File: src/rtl/conv_pkg.sv
// Shared definitions for the convolution memory sequencer: FSM states,
// memory row assignments and a column helper.
package conv_pkg;

    typedef enum logic [2:0] {
        IDLE    = 3'd0,
        LOAD_A  = 3'd1,
        LOAD_B  = 3'd2,
        COMPUTE = 3'd3,
        READ_P1 = 3'd4,
        READ_P2 = 3'd5
    } seq_state_e;

    localparam logic [2:0] ROW_A  = 3'd0;
    localparam logic [2:0] ROW_B  = 3'd1;
    localparam logic [2:0] ROW_P1 = 3'd2;
    localparam logic [2:0] ROW_P2 = 3'd3;

    function automatic logic is_last_col(input logic [7:0] col, input int num_bytes);
        return col == 8'(num_bytes - 1);
    endfunction

endpackage

File: src/rtl/out_stage_reg.sv
// Single-entry output register with valid/ready; the data word is frozen
// while a byte is offered and not yet taken.
module out_stage_reg (
    input  logic       clk,
    input  logic       rst_n,
    input  logic       load,
    input  logic [7:0] load_data,
    input  logic       load_last,
    input  logic       out_ready,
    output logic       out_valid,
    output logic [7:0] out_data,
    output logic       out_last,
    output logic       space
);

    logic       valid_r;
    logic [7:0] data_r;
    logic       last_r;

    // Capture a fresh byte or retire the held one on handshake
    always_ff @(posedge clk or negedge rst_n) begin
        if (!rst_n) begin
            valid_r <= 1'b0;
            data_r  <= 8'h00;
            last_r  <= 1'b0;
        end else if (load) begin
            valid_r <= 1'b1;
            data_r  <= load_data;
            last_r  <= load_last;
        end else if (valid_r && out_ready) begin
            valid_r <= 1'b0;
            last_r  <= 1'b0;
        end else begin
            valid_r <= valid_r;
        end
    end

    assign out_valid = valid_r;
    assign out_data  = data_r;
    assign out_last  = last_r;
    // Register will be free at the end of this cycle
    assign space     = !valid_r || out_ready;

endmodule

File: src/rtl/conv_mem_sequencer.sv
// Sequencer that loads two byte vectors into memory rows, starts the adder,
// and streams the two result rows back out with valid/ready flow control.
module conv_mem_sequencer
    import conv_pkg::*;
#(
    parameter int NUM_BYTES = 32,
    parameter int TIMEOUT   = 1024
) (
    input  logic       clk,
    input  logic       rst_n,
    input  logic       start,
    input  logic       in_valid,
    output logic       in_ready,
    input  logic [7:0] in_data,
    output logic       out_valid,
    input  logic       out_ready,
    output logic [7:0] out_data,
    output logic       out_last,
    output logic       busy,
    output logic       err_timeout,
    output logic [2:0] mem_row_addr,
    output logic [7:0] mem_col_addr,
    output logic [7:0] mem_data_in,
    output logic       mem_write,
    output logic       mem_read,
    output logic       mem_en,
    input  logic [7:0] mem_data_out,
    input  logic       mem_done
);

    localparam int TW = $clog2(TIMEOUT + 1);
    localparam logic [TW-1:0] TMO_LAST = TW'(TIMEOUT - 1);

    seq_state_e    state_r, state_s;
    logic [7:0]    col_r, col_s;
    logic [TW-1:0] tmo_r, tmo_s;
    logic          rd_done_r, rd_done_s;
    logic          err_r, err_s;
    logic          in_ready_r, in_ready_s;
    logic          busy_r, busy_s;
    logic          mem_write_r, mem_write_s;
    logic          mem_read_r, mem_read_s;
    logic          mem_en_r, mem_en_s;
    logic [2:0]    row_r, row_s;
    logic [7:0]    col_addr_r, col_addr_s;
    logic [7:0]    data_in_r, data_in_s;
    logic          accept_s, space_s, drain_s, load_last_s;

    assign accept_s    = in_valid && in_ready_r;
    assign drain_s     = out_valid && out_ready;
    assign load_last_s = (row_r == ROW_P2) && is_last_col(col_addr_r, NUM_BYTES);

    // Next-state, counter and strobe computation
    always_comb begin
        state_s     = state_r;
        col_s       = col_r;
        tmo_s       = tmo_r;
        rd_done_s   = rd_done_r;
        err_s       = err_r;
        mem_write_s = 1'b0;
        mem_read_s  = 1'b0;
        row_s       = row_r;
        col_addr_s  = col_addr_r;
        data_in_s   = data_in_r;
        case (state_r)
            IDLE: begin
                if (start) begin
                    state_s = LOAD_A;
                    col_s   = 8'd0;
                    err_s   = 1'b0;
                end else begin
                    state_s = IDLE;
                end
            end
            LOAD_A, LOAD_B: begin
                if (accept_s) begin
                    mem_write_s = 1'b1;
                    data_in_s   = in_data;
                    col_addr_s  = col_r;
                    row_s       = (state_r == LOAD_A) ? ROW_A : ROW_B;
                    if (is_last_col(col_r, NUM_BYTES)) begin
                        col_s   = 8'd0;
                        tmo_s   = '0;
                        state_s = (state_r == LOAD_A) ? LOAD_B : COMPUTE;
                    end else begin
                        col_s = col_r + 8'd1;
                    end
                end else begin
                    state_s = state_r;
                end
            end
            COMPUTE: begin
                if (mem_done) begin
                    state_s   = READ_P1;
                    col_s     = 8'd0;
                    rd_done_s = 1'b0;
                end else if (tmo_r == TMO_LAST) begin
                    state_s = IDLE;
                    err_s   = 1'b1;
                end else begin
                    tmo_s = tmo_r + 1'b1;
                end
            end
            READ_P1, READ_P2: begin
                // One read in flight at most; it only lands in an empty register
                if ((state_r == READ_P2) && drain_s && out_last) begin
                    state_s = IDLE;
                end else if (!mem_read_r && space_s && !rd_done_r) begin
                    mem_read_s = 1'b1;
                    row_s      = (state_r == READ_P1) ? ROW_P1 : ROW_P2;
                    col_addr_s = col_r;
                    if (is_last_col(col_r, NUM_BYTES)) begin
                        col_s = 8'd0;
                        if (state_r == READ_P1) begin
                            state_s = READ_P2;
                        end else begin
                            rd_done_s = 1'b1;
                        end
                    end else begin
                        col_s = col_r + 8'd1;
                    end
                end else begin
                    state_s = state_r;
                end
            end
            default: begin
                state_s = IDLE;
            end
        endcase
        // Adder start waits one cycle after entry so it never overlaps the final write
        mem_en_s   = (state_r == COMPUTE) && (state_s == COMPUTE);
        in_ready_s = (state_s == LOAD_A) || (state_s == LOAD_B);
        busy_s     = (state_s != IDLE);
    end

    // State, counters and registered outputs
    always_ff @(posedge clk or negedge rst_n) begin
        if (!rst_n) begin
            state_r     <= IDLE;
            col_r       <= 8'd0;
            tmo_r       <= '0;
            rd_done_r   <= 1'b0;
            err_r       <= 1'b0;
            in_ready_r  <= 1'b0;
            busy_r      <= 1'b0;
            mem_write_r <= 1'b0;
            mem_read_r  <= 1'b0;
            mem_en_r    <= 1'b0;
            row_r       <= 3'd0;
            col_addr_r  <= 8'd0;
            data_in_r   <= 8'd0;
        end else begin
            state_r     <= state_s;
            col_r       <= col_s;
            tmo_r       <= tmo_s;
            rd_done_r   <= rd_done_s;
            err_r       <= err_s;
            in_ready_r  <= in_ready_s;
            busy_r      <= busy_s;
            mem_write_r <= mem_write_s;
            mem_read_r  <= mem_read_s;
            mem_en_r    <= mem_en_s;
            row_r       <= row_s;
            col_addr_r  <= col_addr_s;
            data_in_r   <= data_in_s;
        end
    end

    out_stage_reg u_out_stage (
        .clk       (clk),
        .rst_n     (rst_n),
        .load      (mem_read_r),
        .load_data (mem_data_out),
        .load_last (load_last_s),
        .out_ready (out_ready),
        .out_valid (out_valid),
        .out_data  (out_data),
        .out_last  (out_last),
        .space     (space_s)
    );

    assign in_ready     = in_ready_r;
    assign busy         = busy_r;
    assign err_timeout  = err_r;
    assign mem_row_addr = row_r;
    assign mem_col_addr = col_addr_r;
    assign mem_data_in  = data_in_r;
    assign mem_write    = mem_write_r;
    assign mem_read     = mem_read_r;
    assign mem_en       = mem_en_r;

endmodule

File: config.mk
export PLATFORM = asap7
export DESIGN_NAME = conv_mem_sequencer
export DESIGN_NICKNAME = d
export VERILOG_FILES = /design/src/rtl/conv_pkg.sv /design/src/rtl/out_stage_reg.sv /design/src/rtl/conv_mem_sequencer.sv
export SDC_FILE = /design/constraint.sdc
export NUM_CORES = 1
export LEC_CHECK = 0
export BUFFER_PORTS_ARGS = -buffer_cell BUFx3_ASAP7_75t_R
export CAP_MARGIN = 5
export CORE_ASPECT_RATIO = 0.75
export CORE_MARGIN = 2
export CORE_UTILIZATION = 40
export CORNER = BC
export DETAILED_ROUTE_END_ITERATION = 6
export PLACE_DENSITY = 0.7
export SYNTH_ARGS = -nofsm -noshare
export SYNTH_HDL_FRONTEND = slang
export SYNTH_SLANG_ARGS = --single-unit
export TNS_END_PERCENT = 50
File: constraint.sdc
# times in ps, capacitances in fF
create_clock -name clk -period 270 [get_ports clk]
set_input_delay 40.5 -clock clk [delete_from_list [all_inputs] [get_ports clk]]
set_output_delay 40.5 -clock clk [all_outputs]
set_load 3 [all_outputs]
* After elaboration in Yosys (flattened, before gate mapping)
Cells that the tools add are included.
Word-level totals: bits of input ports 22, output and inout port bits 35, register bits after elaboration 58
Operators by class: $add $sub $neg 2, reductions and logical operators 29, muxes and demuxes 51, equality and inequality tests 23
Operator list (number):
- 2-to-1 mux 8 bit | 9
- 2-to-1 mux 11 bit | 4
- 2-to-1 mux 3 bit | 11
- one-hot mux 8 bit (4 select lines) | 1
- inequality test 2 bit (second input constant) | 11
- one-hot mux 11 bit (2 select lines) | 1
- 2-to-1 mux 1 bit | 20
- equality test 8 x 5 -> 1 bit (second input constant) | 2
- one-hot mux 8 bit (2 select lines) | 1
- equality test 3 x 2 -> 1 bit (second input constant) | 5
- one-hot mux 3 bit (4 select lines) | 1
- AND reduction 6 bit | 2
- adder 11 x 1 -> 11 bit (second input constant) | 1
- equality test 11 x 10 -> 1 bit (second input constant) | 1
- nonzero test 2 bit | 5
- adder 8 x 1 -> 8 bit (second input constant) | 1
- logical AND 1 bit | 8
- AND reduction 4 bit | 2
- equality test 3 x 1 -> 1 bit (second input constant) | 2
- equality test 3 bit (second input constant) | 2
- one-hot mux 3 bit (2 select lines) | 1
- AND reduction 5 bit | 1
- one-hot mux 1 bit (2 select lines) | 2
- nonzero test 4 bit | 1
- other kinds (6) | 10

* Depth between registers and ports, before layout
Gate-level depths: netlist of the first run.
word-level depth 9, mapped depth 9

* Hierarchy
From an unflattened synthesis of the first run, not the netlist that was laid out.
Second synthesis, totals: cells, all modules 308, area, all modules 43.419 um^2
By module, submodules not included:
- conv_mem_sequencer | instances 1, area an instance 37.019 um^2, seq. area each 17.817 um^2, cells each 264
- out_stage_reg | instances 1, area an instance 6.401 um^2, seq. area each 3.791 um^2, cells each 44

* Worst setup path before layout of the first run
OpenSTA, ideal clock, no wires.
kind register to register, start point register tmo_r[0], end point register tmo_r[1], stages on the path, launching flop included 9, path buffers 2, arrival 201.1 ps, setup time 14.7 ps, required time 255.3 ps, slack 54.2 ps, clock period less this slack 215.8 ps, cell sequence DFFASRHQNx1 > OR5x1 > NOR2x1 > AO21x1 > BUFx6f > OA21x2 > BUFx6f > AO21x1 > OA21x2
On the way: cells in the longest elaborated chain, start to end 4, elaborated cells between the ends (all ways) 7, classes of those cells add/sub (1); eq/ne (2); mux (3); reduce/logical (1)
Ends and longest elaborated chain:
- start, declared | line conv_mem_sequencer.sv:36 | logic [TW-1:0] tmo_r, tmo_s;
- start signal, assigned | line conv_mem_sequencer.sv:155 | tmo_r <= tmo_s;
- adder 11 x 1 -> 11 bit | line conv_mem_sequencer.sv:101 | tmo_s = tmo_r + 1'b1;
- 2-to-1 mux 11 bit | line conv_mem_sequencer.sv:97 | end else if (tmo_r == TMO_LAST) begin
- 2-to-1 mux 11 bit | line conv_mem_sequencer.sv:93 | if (mem_done) begin
- one-hot mux 11 bit (2 select lines) | line conv_mem_sequencer.sv:65 | case (state_r)
Parallel ways exist; a longest one is shown, timed or not. The select of a mux whose other input is x is not followed. A chain may end at the register's enable or synchronous reset.

* Final worst setup path of the first run
start point register state_r[1], end point register col_addr_r[3] (netlist: mem_col_addr[3])
On the way: cells in the longest elaborated chain, start to end 5, elaborated cells between the ends (all ways) 14, classes of those cells eq/ne (7); mux (1); reduce/logical (6)
Ends and longest elaborated chain:
- start, declared | line conv_mem_sequencer.sv:34 | seq_state_e state_r, state_s;
- start signal, assigned | line conv_mem_sequencer.sv:153 | state_r <= state_s;
- equality test 3 bit | line conv_mem_sequencer.sv:65, conv_mem_sequencer.sv:106
- logical AND 1 bit (2 in a row) | line conv_mem_sequencer.sv:106 | if ((state_r == READ_P2) && drain_s && out_last) begin
- inequality test 2 bit (no source line)
- AND reduction 4 bit (no source line)
- end signal, assigned | line conv_mem_sequencer.sv:164 | col_addr_r <= col_addr_s;
- end, declared | line conv_mem_sequencer.sv:45 | logic [7:0] col_addr_r, col_addr_s;
Parallel ways exist; a longest one is shown, timed or not.

==> impl_metrics.csv, run 1 <==
group,metric,value,unit
logic_synthesis,synth_seq_area_share,50.3,%
pwr,clkPwrFrac,17.1,%
sta,slew_violations,0,
worst_hold_path,hold_path_end,"u_out_stage.out_data[5]",
detailed_routing,ant_nets,0,
worst_setup_path,r2r_start,"state_r[1]",
detailed_routing,drt-initial-drc-count,40,
cts,cts_sinks,57,
worst_setup_path,reg2reg_depth,7,
cts,cts_resized,0,
detailed_routing,vias_per_cell,6.39,
cells_and_area,most-common-layout-cells,"BUFx3 (60), DFFASRHQNx1 (57), TIEHIx1 (57), INVx1 (52), AO21x1 (33)",
placed_design,numPortBuffers,55,
worst_setup_path,r2r_setup_slack,18,ps
cells_and_area,postLayoutCellArea,53.2,um2
placed_design,dpl.hpwl,663,um
global_route,grt_overflow_total,0,
detailed_routing,wirelength_m2,375,um
pwr,p_sw_share,37.9,%
logic_synthesis,syn_area,43.0,um2
die,die_area,207,um2
pwr,power.share.sequential,33.4,%
pwr,p_int,1030,uW
sta,setup_viol,0,
cts,clk_pin_slew,15,ps
detailed_routing,via_count,3113,
run,cap_violations,0,
logic_synthesis,synth_cells,304,
detailed_routing,drc,0,
cts,cts_buffers,9,
outcome,status,"complete, no violations",
sta,relSlewSlack,54.0,%
pwr,p_per_area,31200,nW/um2
worst_hold_path,min_delay_path_depth,2,
cts,htree_levels,3,
logic_synthesis,yosys_register_bits,57,
die,initial_core_util,41.9,%
cells_and_area,n_antenna_cell,0,
cts,cts_tree,"done",
cells_and_area,nNetsFinal,440,
placed_design,placed_area,51.2,um2
logic_synthesis,yosys_warnings,1,
sta,worstMarginPinSlew,147,ps
sta,tns,0,ps
worst_setup_path,cp.arrival,284,ps
pwr,p_switching,628,uW
global_route,grtUsageTotal,5.24,%
die,die_width,16.0,um
detailed_routing,wirelength,880,um
sta,worst_slack,17.7,ps
logic_synthesis,ys_types,33,
pwr,worst_ir_drop_vdd,5.90,mV
sta,rsz0062_at_grt,"false",
worst_setup_path,crit_path_end_kind,"register",
placed_design,dp_slack,24.0,ps
die,ios,57,
die,coreArea,103,um2
cells_and_area,drive_gt1_share,34.0,%
detailed_routing,dr_wl_m4,91,um
pwr,comb_power_share,49.6,%
worst_setup_path,required,302,ps
sta,hold_viol,0,
sta,clock.fmax,3960,MHz
logic_synthesis,avgSynthCellArea,0.141,um2
detailed_routing,wl_m3,379,um
cts,clk_latency,46,ps
global_route,grt_max_degree,58,
global_route,grt_pass1_vias,2840,
cells_and_area,final_util,51.8,%
sta,holdWs,4.71,ps
pwr,power_leakage,0.0262,uW
worst_setup_path,timing.setup.critical_path_class,"register to register",
detailed_routing,drt_pass1_iterations,2,
cts,cts_hold_buf,0,
die,die_h,13.0,um
cts,cts_setup_buffers,0,
sta,finalCriticalPeriod,252,ps
cts,cts_root_buffer,"BUFx4",
placed_design,gp_congestion,0.558,
detailed_routing,wl_per_cell,1.81,um
cells_and_area,layout_commonest_cell,"BUFx3",
global_route,grt_pass1_wl,1.42,mm
die,num_rows,32,
worst_setup_path,r2r-end,"mem_col_addr[3]",
worst_hold_path,worstHoldStart,"mem_data_out[5]",
cts,cts_max_path_buffers,2,
worst_hold_path,min_path_type,"input pin to register",
worst_setup_path,cp_max_fo,12,
sta,worst_clock_skew,3.00,ps
worst_setup_path,start_kind,"register",
sta,min_period_over_period,93.4,%
cells_and_area,syn2layout_area_growth,23.6,%
-- registers in the layout (all words and copies together), names as in the netlist, 2 cells and up --
name	flops
mem_col_addr	8
mem_data_in	8
col_r	8
mem_row_addr	2
tmo_r	11
u_out_stage.out_data	8
state_r	3
-- critical path, stage by stage (launching register included) --
cell	delay, ps
DFFASRHQNx1	69
INVx2	18
OR5x1	34
AND4x1	20
AND3x1	38
BUFx6f	28
NAND2x1	9
OA21x2	17
-- logic make-up (layout without fill, tap and decap cells) --
kind of cell              after synthesis  in the layout  synth area share (%)
xor gates and xnor gates                3              3                  1.12
DFF                                    57             57                  50.3
AOI/OAI and AO/OA                      89             89                  21.1
and+or+nand+nor                        85             85                  18.3
other                                   2             58                 0.203
buffers and inverters                  68            131                  9.02
-- area by class of cell --
class,instances,area (um2)
timing repair buffer,61,5.39
sequential,57,21.6
tap,64,1.87
tie,58,2.54
multi-input combinational,177,17.4
clock buffer,13,1.68
inverter,54,2.41
clock inverter,3,0.248
fill,535,49.5
-- routing by layer --
metal,part of all wire [%],global-route usage (%)
M7,0,0
M6,0,0
M5,3.9,2.00
M4,10,2.01
M3,43,9.06
M2,43,12.7
-- stage by stage --
step / cells / total power [uW]
floorplan: 360 / 1190
global placement: 471 / 1380
detailed placement: 471 / 1390
CTS: 487 / 1670
global route: 487 / 1720
finish: 487 / 1660
-- Yosys cell counts --
cell | count | area [um2]
XNOR2x2 | 2 | 0.321
AND3x1 | 11 | 0.962
INVx1 | 52 | 2.27
BUFx2 | 7 | 0.510
OR3x1 | 10 | 0.875
XOR2x2 | 1 | 0.160
TIELOx1 | 1 | 0.0437
AND2x2 | 20 | 1.75
OAI22x1 | 2 | 0.292
AND4x1 | 5 | 0.510
NAND2x2 | 1 | 0.146
DFFASRHQNx1 | 57 | 21.6
AOI21x1 | 5 | 0.583
AND5x1 | 1 | 0.117
BUFx6f | 6 | 0.875
BUFx3 | 1 | 0.0875
OA21x2 | 28 | 2.86
AO21x2 | 2 | 0.204
OR2x2 | 7 | 0.612
INVx3 | 1 | 0.0729
TIEHIx1 | 1 | 0.0437
OAI21x1 | 15 | 1.75
NAND2x1 | 14 | 1.22
NAND3x1 | 1 | 0.160
INVx2 | 1 | 0.0583
AO33x2 | 1 | 0.146
NOR2x1 | 5 | 0.437
OR4x1 | 5 | 0.510
OR3x2 | 1 | 0.102
OR5x1 | 4 | 0.467
AO21x1 | 33 | 2.89
OA211x2 | 2 | 0.233
AO32x1 | 1 | 0.117
-- worst max-delay path by stage --
| stage | start | to | slack, ps |
|---|---|---|---|
| 2_1_floorplan | tmo_r[0] | tmo_r[1] | 54 |
| 3_3_place_gp | state_r[1] | mem_col_addr[1] | 30 |
| 3_5_place_dp | state_r[1] | mem_col_addr[3] | 24 |
| 4_1_cts | state_r[1] | mem_col_addr[3] | 20 |
| 5_1_grt | state_r[1] | mem_col_addr[0] | 12 |
| 6_report | state_r[1] | mem_col_addr[3] | 18 |
-- power groups by stage --
stage                     clock network (uW)  logic (uW)  registers (uW)
after floorplan                            0         658             531
after global placement                     0         819             559
after CTS                                286         829             553
after global routing                     297         861             560
final                                    283         821             553
after detailed placement                   0         826             559
Power figures use the tool's default switching activity.
==> run 2: changes to the inputs <==
--- a/config.mk
+++ b/config.mk
@@ -12,6 +12,7 @@
 export CORE_UTILIZATION = 40
 export CORNER = BC
 export DETAILED_ROUTE_END_ITERATION = 6
+export MAX_ROUTING_LAYER = M5
 export PLACE_DENSITY = 0.7
 export SYNTH_ARGS = -nofsm -noshare
 export SYNTH_HDL_FRONTEND = slang
==> run 2 against run 1 <==
Compared with the run above: register-to-register slack improved by 2 ps; wire length rose by 0.68%; core utilization barely moved; sequential cell count did not move; combinational power barely moved; critical path type unchanged; critical endpoint is now mem_col_addr[1].
==> impl_metrics.csv, run 2 (synthesis gave the netlist of run 1 again) <==
group,metric,value,unit
outcome,status,"complete, no violations",
detailed_routing,drt-initial-drc-count,88,
worst_setup_path,cp-endpoint,"mem_col_addr[1]",
cells_and_area,syn2layout_area_growth,23.5,%
worst_setup_path,r2r_setup_slack,19,ps
detailed_routing,wl_per_cell,1.82,um
cts,htree_levels,3,
cells_and_area,final_cell_count_no_fill,487,
placed_design,dp.cells,471,
cells_and_area,nNetsFinal,440,
cts,cts_tree,"done",
placed_design,gp_congestion,0.609,
sta,tns,0,ps
cells_and_area,n_antenna_cell,0,
placed_design,dpl.hpwl,678,um
pwr,p_per_area,31200,nW/um2
cts,cts_hold_buf,0,
die,initial_core_util,41.9,%
worst_setup_path,crit_start,"state_r[1]",
worst_setup_path,r2r-end,"mem_col_addr[1]",
cts,cts_max_path_buffers,2,
cts,cts_buffers,9,
die,coreArea,103,um2
die,die_h,13.0,um
die,die_area,207,um2
sta,clock.fmax,3990,MHz
sta,finalCriticalPeriod,251,ps
worst_setup_path,required,302,ps
placed_design,numPortBuffers,55,
worst_setup_path,timing.setup.critical_path_class,"register to register",
cts,clk_pin_slew,16,ps
sta,hold_viol,0,
worst_hold_path,min_path_type,"input pin to register",
detailed_routing,via_count,3103,
sta,slew_violations,0,
cells_and_area,most-common-layout-cells,"BUFx3 (60), DFFASRHQNx1 (57), TIEHIx1 (57), INVx1 (52), AO21x1 (33)",
cts,cts_resized,0,
global_route,grt_overflow_total,0,
cts,cts_sinks,57,
sta,rsz0062_at_grt,"false",
global_route,grt_max_degree,58,
placed_design,placed_area,51.2,um2
cells_and_area,drive_gt1_share,34.0,%
sta,worst_clock_skew,3.40,ps
global_route,m2_usage,13.0,%
detailed_routing,drc,0,
global_route,grt_most_used_layer,"M2",
worst_setup_path,reg2reg_depth,6,
die,num_rows,32,
global_route,grt_pass1_wl,1.43,mm
cts,cts_setup_buffers,0,
cells_and_area,final_util,51.7,%
worst_setup_path,cp_max_fo,12,
worst_setup_path,start_kind,"register",
cells_and_area,layout_commonest_cell,"BUFx3",
global_route,grt_use_m4,2.53,%
cells_and_area,largest_reg_flops,11,
detailed_routing,wirelength,886,um
worst_setup_path,cp.arrival,283,ps
pwr,worst_ir_drop_vdd,5.43,mV
die,die_width,16.0,um
sta,setup_viol,0,
cells_and_area,top_register,"tmo_r",
die,ios,57,
cts,clk_latency,46,ps
global_route,grt_pass1_vias,2780,
worst_setup_path,r2r_start,"state_r[1]",
detailed_routing,ant_nets,0,
detailed_routing,vias_per_cell,6.37,
cells_and_area,postLayoutCellArea,53.1,um2
sta,relSlewSlack,55.8,%
cts,cts_root_buffer,"BUFx4",
sta,worstMarginPinSlew,141,ps
detailed_routing,drt_pass1_iterations,4,
sta,min_period_over_period,92.8,%
pwr,power_leakage,0.0261,uW
global_route,gr-usage-m3,8.91,%
global_route,grtUsageTotal,6.96,%
run,cap_violations,0,
worst_setup_path,crit_path_end_kind,"register",
run 2: worst max-delay path, stage by stage, from the launching register on:
cell and delay, ps:
DFFASRHQNx1 68, INVx2 21, OR3x1 20, AND4x1 30, AND3x1 50, BUFx6f 26
OA21x2 17
run 2: layout make-up:
class / count / area, um2
Clock buffer: 13 / 1.63
Clock inverter: 3 / 0.248
Fill cell: 543 / 49.5
Inverter: 54 / 2.41
Multi-Input combinational cell: 177 / 17.4
Sequential cell: 57 / 21.6
Tap cell: 64 / 1.87
Tie cell: 58 / 2.54
Timing Repair Buffer: 61 / 5.39
run 2: routing by layer:
metal  wire length, um  vias to the layer above
M2                 377                     1714
M6                   0                        0
M1                   -                     1171
M7                   0                        -
M5                  36                        0
M4                  97                       36
M3                 375                      182
run 2: where the power goes:
group | internal [uW] | switching, uW
sequential | 462 | 91.4
combinational | 408 | 414
clock | 157 | 124
run 2: worst min path at each step:
stage,endpoint,cells after the start,start
after detailed placement,err_timeout,1,err_timeout
after global placement,err_timeout,1,err_timeout
final,u_out_stage.out_data[5],2,mem_data_out[5]
after CTS,u_out_stage.out_data[5],2,mem_data_out[5]
after global routing,u_out_stage.out_data[5],2,mem_data_out[5]
after floorplan,busy,0,rst_n
run 2: metrics by stage:
stage          setup WS [ps]  hold slack, ps  total power, uW
6_report                19.4            4.17             1650
5_1_grt                 13.8            1.44             1720
4_1_cts                 22.7            3.52             1670
3_5_place_dp            25.4            39.3             1390
3_3_place_gp            29.5            39.4             1380
2_1_floorplan           54.2            23.6             1190
==> run 3: changes to the inputs <==
--- a/config.mk
+++ b/config.mk
@@ -7,13 +7,16 @@
 export LEC_CHECK = 0
 export BUFFER_PORTS_ARGS = -buffer_cell BUFx3_ASAP7_75t_R
 export CAP_MARGIN = 5
+export CELL_PAD_IN_SITES_DETAIL_PLACEMENT = 0
+export CELL_PAD_IN_SITES_GLOBAL_PLACEMENT = 1
 export CORE_ASPECT_RATIO = 0.75
 export CORE_MARGIN = 2
-export CORE_UTILIZATION = 40
+export CORE_UTILIZATION = 25
 export CORNER = BC
 export DETAILED_ROUTE_END_ITERATION = 6
 export MAX_ROUTING_LAYER = M5
-export PLACE_DENSITY = 0.7
+export PLACE_DENSITY = 0.59
+export REMOVE_ABC_BUFFERS = 1
 export SYNTH_ARGS = -nofsm -noshare
 export SYNTH_HDL_FRONTEND = slang
 export SYNTH_SLANG_ARGS = --single-unit
==> run 3 against run 2 <==
Compared with the run above: cell area grew 0.88%; wire length up 6.9%; via count is 2.1% lower; critical path depth rose by 1; register-to-register slack gained 6 ps; core utilization shrank 20 points; non-clock buffer count stayed put; critical path type unchanged; largest cell class unchanged.
==> impl_metrics.csv, run 3 (synthesis gave the netlist of run 1 again) <==
group,metric,value,unit
placed_design,gp_congestion,0.572,
cts,cts_tree,"done",
cts,cts_max_path_buffers,2,
worst_setup_path,crit_chain,"OR2x2, OR5x1, AND4x1, AND3x1, BUFx3, NAND2x1, OA21x2",
placed_design,dp_slack,30.0,ps
detailed_routing,wl_per_cell,1.88,um
detailed_routing,vias_per_cell,6.03,
detailed_routing,drt_pass1_iterations,4,
placed_design,numPortBuffers,55,
detailed_routing,drt-initial-drc-count,86,
detailed_routing,ant_nets,0,
outcome,status,"complete, no violations",
sta,slew_violations,0,
cells_and_area,top_register,"tmo_r",
worst_setup_path,required,302,ps
worst_setup_path,crit_path_end_kind,"register",
global_route,grt_pass1_wl,1.50,mm
die,coreArea,167,um2
cts,cts_resized,0,
global_route,grtUsageTotal,5.29,%
sta,rsz0062_at_grt,"false",
detailed_routing,dr_wl_m4,75,um
worst_setup_path,start_kind,"register",
cells_and_area,layout_commonest_cell,"BUFx3",
placed_design,dpl.hpwl,712,um
die,initial_core_util,25.8,%
cts,cts_root_buffer,"BUFx4",
sta,finalCriticalPeriod,245,ps
worst_setup_path,slowest_stage,"DFFASRHQNx1",
worst_hold_path,min_path_type,"input pin to register",
detailed_routing,via_count,3037,
run,cap_violations,0,
sta,holdWs,4.95,ps
cells_and_area,drive_gt1_share,33.9,%
worst_setup_path,cp.arrival,277,ps
cells_and_area,syn2layout_area_growth,24.6,%
cts,clk_latency,46,ps
pwr,worst_ir_drop_vdd,5.69,mV
worst_setup_path,timing.setup.critical_path_class,"register to register",
global_route,grt_overflow_total,0,
cells_and_area,nNetsFinal,440,
pwr,power_leakage,0.0261,uW
cts,clk_pin_slew,14,ps
global_route,grt_pass1_vias,2838,
sta,tns,0,ps
detailed_routing,top_layer,"M5",
cts,cts_buffers,9,
detailed_routing,wl_m3,359,um
die,die_h,15.4,um
die,ios,57,
detailed_routing,drc,0,
die,die_width,19.1,um
sta,setup_viol,0,
die,die_area,294,um2
sta,worst_clock_skew,2.58,ps
cts,cts_sinks,57,
cells_and_area,fill_cells,827,
detailed_routing,wirelength_m2,450,um
worst_setup_path,critPathBufInv,1,
cells_and_area,n_antenna_cell,0,
sta,worst_slack,25.1,ps
cells_and_area,most-common-layout-cells,"BUFx3 (61), DFFASRHQNx1 (57), TIEHIx1 (57), INVx1 (52), AO21x1 (33)",
worst_setup_path,cp_max_fo,17,
detailed_routing,wirelength,947,um
cts,cts_hold_buf,0,
worst_setup_path,critPathTopFamily,"simple AND/OR/NAND/NOR gates",
worst_setup_path,max_stage_delay,68,ps
pwr,p_per_area,30800,nW/um2
cts,cts_setup_buffers,0,
sta,relSlewSlack,58.4,%
sta,clock.fmax,4080,MHz
cts,htree_levels,3,
sta,min_period_over_period,90.7,%
sta,hold_viol,0,
global_route,grt_max_degree,58,
die,num_rows,41,
sta,worstMarginPinSlew,133,ps
cells_and_area,largest_reg_flops,11,
run 3: routing by layer:
| layer | GRT usage, % | vias up |
|---|---|---|
| M1 | - | 1170 |
| M2 | 10.1 | 1700 |
| M3 | 6.16 | 131 |
| M4 | 1.59 | 36 |
| M5 | 2.36 | 0 |
| M6 | - | 0 |
| M7 | - | - |
run 3: stage by stage:
stage / instance area [um2] / utilization (%) / power (uW) / instances
after floorplan: 44.0 / - / 1160 / 346
after global placement: 51.7 / 31.0 / 1380 / 489
after detailed placement: 51.7 / 31.0 / 1390 / 489
after CTS: 53.6 / 32.1 / 1670 / 504
after global routing: 53.6 / 32.1 / 1720 / 504
final: 53.6 / 32.1 / 1650 / 504
run 3: worst paths after layout:
path | start | slack [ps] | cells past startpoint | endpoint
hold / removal | mem_data_out[4] | 5 | 2 | u_out_stage.out_data[4]
setup reg to reg | state_r[2] | 25 | 7 | mem_col_addr[3]
max in group asynchronous | rst_n | 227 | 1 | mem_col_addr[0]
min in group asynchronous | rst_n | 15 | 1 | mem_data_in[6]
setup / recovery | state_r[2] | 25 | 7 | mem_col_addr[3]
hold reg to reg | err_timeout | 38 | 1 | err_timeout
run 3: power by group:
group	total, uW	internal, uW	switching, uW
logic	817	404	414
registers	550	462	88.0
clock network	282	168	114
total	1650	1030	616
run 3: layout make-up:
cell class	instances	area, um2	share of cell area (%)
Sequential cell	57	21.6	40.3
Multi-Input combinational cell	177	17.4	32.5
Timing Repair Buffer	61	5.34	9.96
Tie cell	58	2.54	4.73
Inverter	54	2.41	4.49
Tap cell	82	2.39	4.46
Clock buffer	14	1.81	3.37
Clock inverter	1	0.0729	0.136
